### config.mk
export PLATFORM = ihp-sg13g2
export DESIGN_NAME = glorb_alu
export DESIGN_NICKNAME = d
export VERILOG_FILES = /design/src/rtl/glorb_alu.sv
export SDC_FILE = /design/constraint.sdc
export NUM_CORES = 1
export LEC_CHECK = 0
export BUFFER_PORTS_ARGS = -buffer_cell sg13g2_buf_2
export CORE_MARGIN = 35
export CORE_UTILIZATION = 50
export DETAILED_ROUTE_END_ITERATION = 10
export PLACE_DENSITY = 0.78
export SLEW_MARGIN = 10
export SYNTH_ARGS = -nofsm -noshare
export SYNTH_HDL_FRONTEND = slang
export SYNTH_SLANG_ARGS = --single-unit
### constraint.sdc
create_clock -name clk -period 1.4 [get_ports clk]
set_input_delay 0.07 -clock clk [delete_from_list [all_inputs] [get_ports clk]]
set_output_delay 0.07 -clock clk [all_outputs]
set_load 0.02 [all_outputs]
### src/rtl/glorb_alu.sv
// glorb_alu -- registered integer ALU of the glorbcore datapath.
//
// Decodes the R-type fields of the instruction and combines operand A (rd_data)
// with operand B (rs1_data). The DW-bit result and the Z/N/C/V flags are captured
// on every rising clk, so they appear one cycle after the inputs. A new operation
// can start every cycle.
//
// Optional feature macro: SHIFT_OPS_EN
//   defined   : alt=1 with funct 01/10/11 selects SLL/SRL/SRA of A by B[$clog2(DW)-1:0]
//   undefined : alt is ignored for funct 01/10/11 and no shifter is built
//
// Ports
//   clk          in   1   rising-edge clock
//   rst          in   1   asynchronous active-high reset (clears out and flags)
//   instruction  in   IW  [7:6] rs1 idx, [5:4] rd idx, [3:2] funct, [1] alt, [0] opcode
//   rs1_data     in   DW  operand B
//   rd_data      in   DW  operand A
//   out          out  DW  registered result
//   flag_z/n/c/v out  1   registered zero / negative / carry(no-borrow) / overflow
module glorb_alu #(
  parameter int DW = 8,
  parameter int IW = 8
) (
  input  logic          clk,
  input  logic          rst,
  input  logic [IW-1:0] instruction,
  input  logic [DW-1:0] rs1_data,
  input  logic [DW-1:0] rd_data,
  output logic [DW-1:0] out,
  output logic          flag_z,
  output logic          flag_n,
  output logic          flag_c,
  output logic          flag_v
);

  logic [1:0]    w_funct;
  logic          w_alt;
  logic          w_opcode;
  logic [DW:0]   w_sum;
  logic [DW:0]   w_diff;
  logic [DW-1:0] w_res;
  logic          w_c;
  logic          w_v;
  logic          w_unused;

  logic [DW-1:0] r_out;
  logic          r_z, r_n, r_c, r_v;

  assign w_funct  = instruction[3:2];
  assign w_alt    = instruction[1];
  assign w_opcode = instruction[0];
  // Register indices and upper instruction bits are decoded elsewhere.
  assign w_unused = ^instruction;

  // Extra MSB of each adder carries out of bit DW-1. Subtract is A + ~B + 1,
  // so its carry-out is 1 exactly when no borrow occurs (A >= B unsigned).
  assign w_sum  = {1'b0, rd_data} + {1'b0, rs1_data};
  assign w_diff = {1'b0, rd_data} + {1'b0, ~rs1_data} + (DW+1)'(1);

`ifdef SHIFT_OPS_EN
  localparam int SHW = $clog2(DW);
  logic [SHW-1:0] w_sh;
  logic [DW:0]    w_sll;
  logic [DW:0]    w_srl;
  logic [DW:0]    w_sra;
  assign w_sh = rs1_data[SHW-1:0];
  // One guard bit beside the operand catches the last bit shifted out;
  // it stays 0 for a zero shift amount.
  assign w_sll = {1'b0, rd_data} << w_sh;
  assign w_srl = {rd_data, 1'b0} >> w_sh;
  assign w_sra = $signed({rd_data, 1'b0}) >>> w_sh;
`endif

  always_comb begin
    w_res = '0;
    w_c   = 1'b0;
    w_v   = 1'b0;
    case (w_funct)
      2'b00: begin
        if (w_alt) begin
          w_res = w_diff[DW-1:0];
          w_c   = w_diff[DW];
          w_v   = (rd_data[DW-1] != rs1_data[DW-1]) && (w_res[DW-1] != rd_data[DW-1]);
        end else begin
          w_res = w_sum[DW-1:0];
          w_c   = w_sum[DW];
          w_v   = (rd_data[DW-1] == rs1_data[DW-1]) && (w_res[DW-1] != rd_data[DW-1]);
        end
      end
      2'b01: begin
        w_res = rd_data & rs1_data;
`ifdef SHIFT_OPS_EN
        if (w_alt) begin
          w_res = w_sll[DW-1:0];
          w_c   = w_sll[DW];
        end
`endif
      end
      2'b10: begin
        w_res = rd_data | rs1_data;
`ifdef SHIFT_OPS_EN
        if (w_alt) begin
          w_res = w_srl[DW:1];
          w_c   = w_srl[0];
        end
`endif
      end
      default: begin
        w_res = rd_data ^ rs1_data;
`ifdef SHIFT_OPS_EN
        if (w_alt) begin
          w_res = w_sra[DW:1];
          w_c   = w_sra[0];
        end
`endif
      end
    endcase
  end

  always_ff @(posedge clk or posedge rst) begin
    if (rst) begin
      r_out <= '0;
      r_z   <= 1'b0;
      r_n   <= 1'b0;
      r_c   <= 1'b0;
      r_v   <= 1'b0;
    end else if (w_opcode) begin
      // Non-ALU instruction: forward rd_data, keep the previous flags.
      r_out <= rd_data;
    end else begin
      r_out <= w_res;
      r_z   <= (w_res == '0);
      r_n   <= w_res[DW-1];
      r_c   <= w_c;
      r_v   <= w_v;
    end
  end

  assign out    = r_out;
  assign flag_z = r_z;
  assign flag_n = r_n;
  assign flag_c = r_c;
  assign flag_v = r_v;

endmodule

==> metrics.txt <==
worst flop-to-flop path startpoint flag_z; worst vdd ir 0.00214 V; pwr/cell area 269 nW/um2; Final Slew Violations 0; vias in the first global route 2,315; Worst Hold Class input port to flop; Yosys cell types 32; Worst EP required 1.45 ns; post-synthesis sequential area ratio 17.8%; worst-path maximum fanout 6; relative max-transition margin 91.0%; final net count 410; Worst-Margin Slew 0.225 ns; Total Routing Usage GR 4.60%; worst skew pair latency 0.16 ns; Worst Hold Depth 3; die width 151 um; number of CTS-inserted buffers 3; die height 151 um; crit path time final 1.37 ns; Cells after Synth 297; post-DP HPWL 7.14 mm; Synth Net Count 323; IO buf count 33; Lkg Pwr 146 nW; largest net degree at the start of global routing 9; post-synth top area share 17.8%; DRC 0; Final Util 65.3%; highest-count cells in the layout ignoring fill and taps buf_1 (63), buf_2 (39), o21ai_1 (36); # clock sinks 12; initial core utilization 53.8%; layout overhead on the synthesized area 21.3%; global-route wire length before repair 13.2 mm; first drt pass iteration count 4; RSZ-0062 raised after global routing yes; routed length per placed instance 21.9 um; fin crit share 97.5%; Fmax 732 MHz; hold_buf cts 0; WHS 0.113 ns; clock tree buffer depth 2; CP Data Arrival Time 1.42 ns; GRT Residual Overflow 0; yosys synthesis warning count 1; pre-CTS setup slack -0.123 ns; Placer Congestion 0.516; min-delay src rd_data[4]; ranking of synthesized cells by area dfrbpq_1 (18%), o21ai_1 (9.9%), a21oi_1 (7.1%); I/O pin count 38; post-synth top area cell dfrbpq_1; die area 22,900 um2; Power Total 1.08 mW; outcome complete, no violations; WL final 8.35 mm; tap cell count 0; mapped cell area 3300 um2; worst setup margin 0.0345 ns; fin area 4000 um2; initial antenna violation count 0; H-tree levels 1; via count 2,401; flops & latches, synth 12; Setup CP Type input port to flop; Core Region 6130 um2; Layout Skew 0 ns; fraction of layout cells with a size suffix above 1 13.1%; Setup crit start kind input port; CP endpoint kind flop; Post-DP Area 3880 um2; vias per cell 6.29; most common cell after layout, fill and taps aside buf_1; max cap viols 0; Avg Inst Size Synth 11.1 um2; max-fanout violation count 0; Hold EP out[4]; n_diodes 0; initial drt markers 166; Reg2Reg Depth 2; R2R setup slack 0.99 ns; Reg clk slew, reported paths 0.04 ns; Final setup viols 0; worst r2r dst flag_z; final hold violations 0; Core Rows 20; ANT nets after route 0; Clock Root Buffer buf_4; CTS tree done
## worst max path at each step
| stage | endpoint | startpoint | slack (ns) |
|---|---|---|---|
| after floorplan | flag_n | rd_data[1] | 0.05 |
| after global placement | out[7] | rd_data[1] | -0.07 |
| after detailed placement | out[7] | rd_data[2] | -0.12 |
| after CTS | out[7] | rd_data[2] | 0.05 |
| after global routing | flag_z | rs1_data[0] | -0.02 |
| final | out[6] | rd_data[0] | 0.03 |
## critical path, stage by stage
cell and delay, ns:
buf_2 0.08, nand2b_2 0.14, and3_1 0.11, or4_1 0.26, and3_2 0.14, buf_2 0.09, o21ai_1 0.08, a22oi_1 0.11
a21o_1 0.16, nor3_1 0.09, a21o_1 0.09
## Yosys cell counts
cell      number
buf_4          2
buf_1         16
and2_1         9
a22oi_1        5
nand4_1        6
inv_1         16
and4_1         6
a21oi_1       26
xor2_1         3
nor4_1         4
or2_1          5
and3_1         5
nor2b_1        9
nand3b_1       3
buf_8          1
buf_2          2
or3_1          3
mux2_1         3
and3_2         1
nor3_1        14
a221oi_1      10
or4_1          4
nand3_1        9
nand2b_2       1
nor3_2         2
nor2_1        27
a21o_1        13
nand2_1       32
nand2b_1      11
dfrbpq_1      12
o21ai_1       36
xnor2_1        1
## flip-flops by register name, indices dropped and copies added, names as in the netlist
name	cells
flag_v	1
flag_z	1
flag_c	1
out	8
flag_n	1
## layout make-up
class | instances | area, um2
sequential | 12 | 588
inverter | 16 | 87.1
timing repair buffer | 103 | 826
clock buffer | 3 | 43.5
multi-input combinational | 248 | 2460
fill | 367 | 2130
## cells by family after synthesis
| family | share of synthesized area, % |
|---|---|
| AOI/OAI and AO/OA | 28.1 |
| xor gates and xnor gates | 1.76 |
| buffers and inverters | 8.30 |
| DFF | 17.8 |
| muxes | 1.65 |
| and+or+nand+nor | 42.4 |
## metal layers
layer   global-route usage (%)  vias to the layer above  share of wire, %  routed length, um
Metal1                       -                     1239                 -                  -
Metal5                       0                        -             0.072                  6
Metal4                       0                        2               4.2                347
Metal3                    8.08                       84                47               3940
Metal2                    10.6                     1076                49               4060
## what timing repair did
action | CTS | global route
hold endpoints to repair | 0 | 0
resized for setup | 0 | 4
setup buffers | 0 | 7
setup endpoints to repair | 0 | 7
## through the flow
stage / setup TNS (ns) / instances
final: 0 / 382
after global routing: -0.0482 / 382
after CTS: 0 / 375
after detailed placement: -0.660 / 372
after global placement: -0.270 / 372
after floorplan: 0 / 297
## where the power goes
group / internal, mW / switching [mW]
sequential: 0.496 / 0.00503
combinational: 0.185 / 0.251
clock: 0.0785 / 0.0604
total: 0.759 / 0.316
Note: power is estimated with default switching activity, not from simulation.
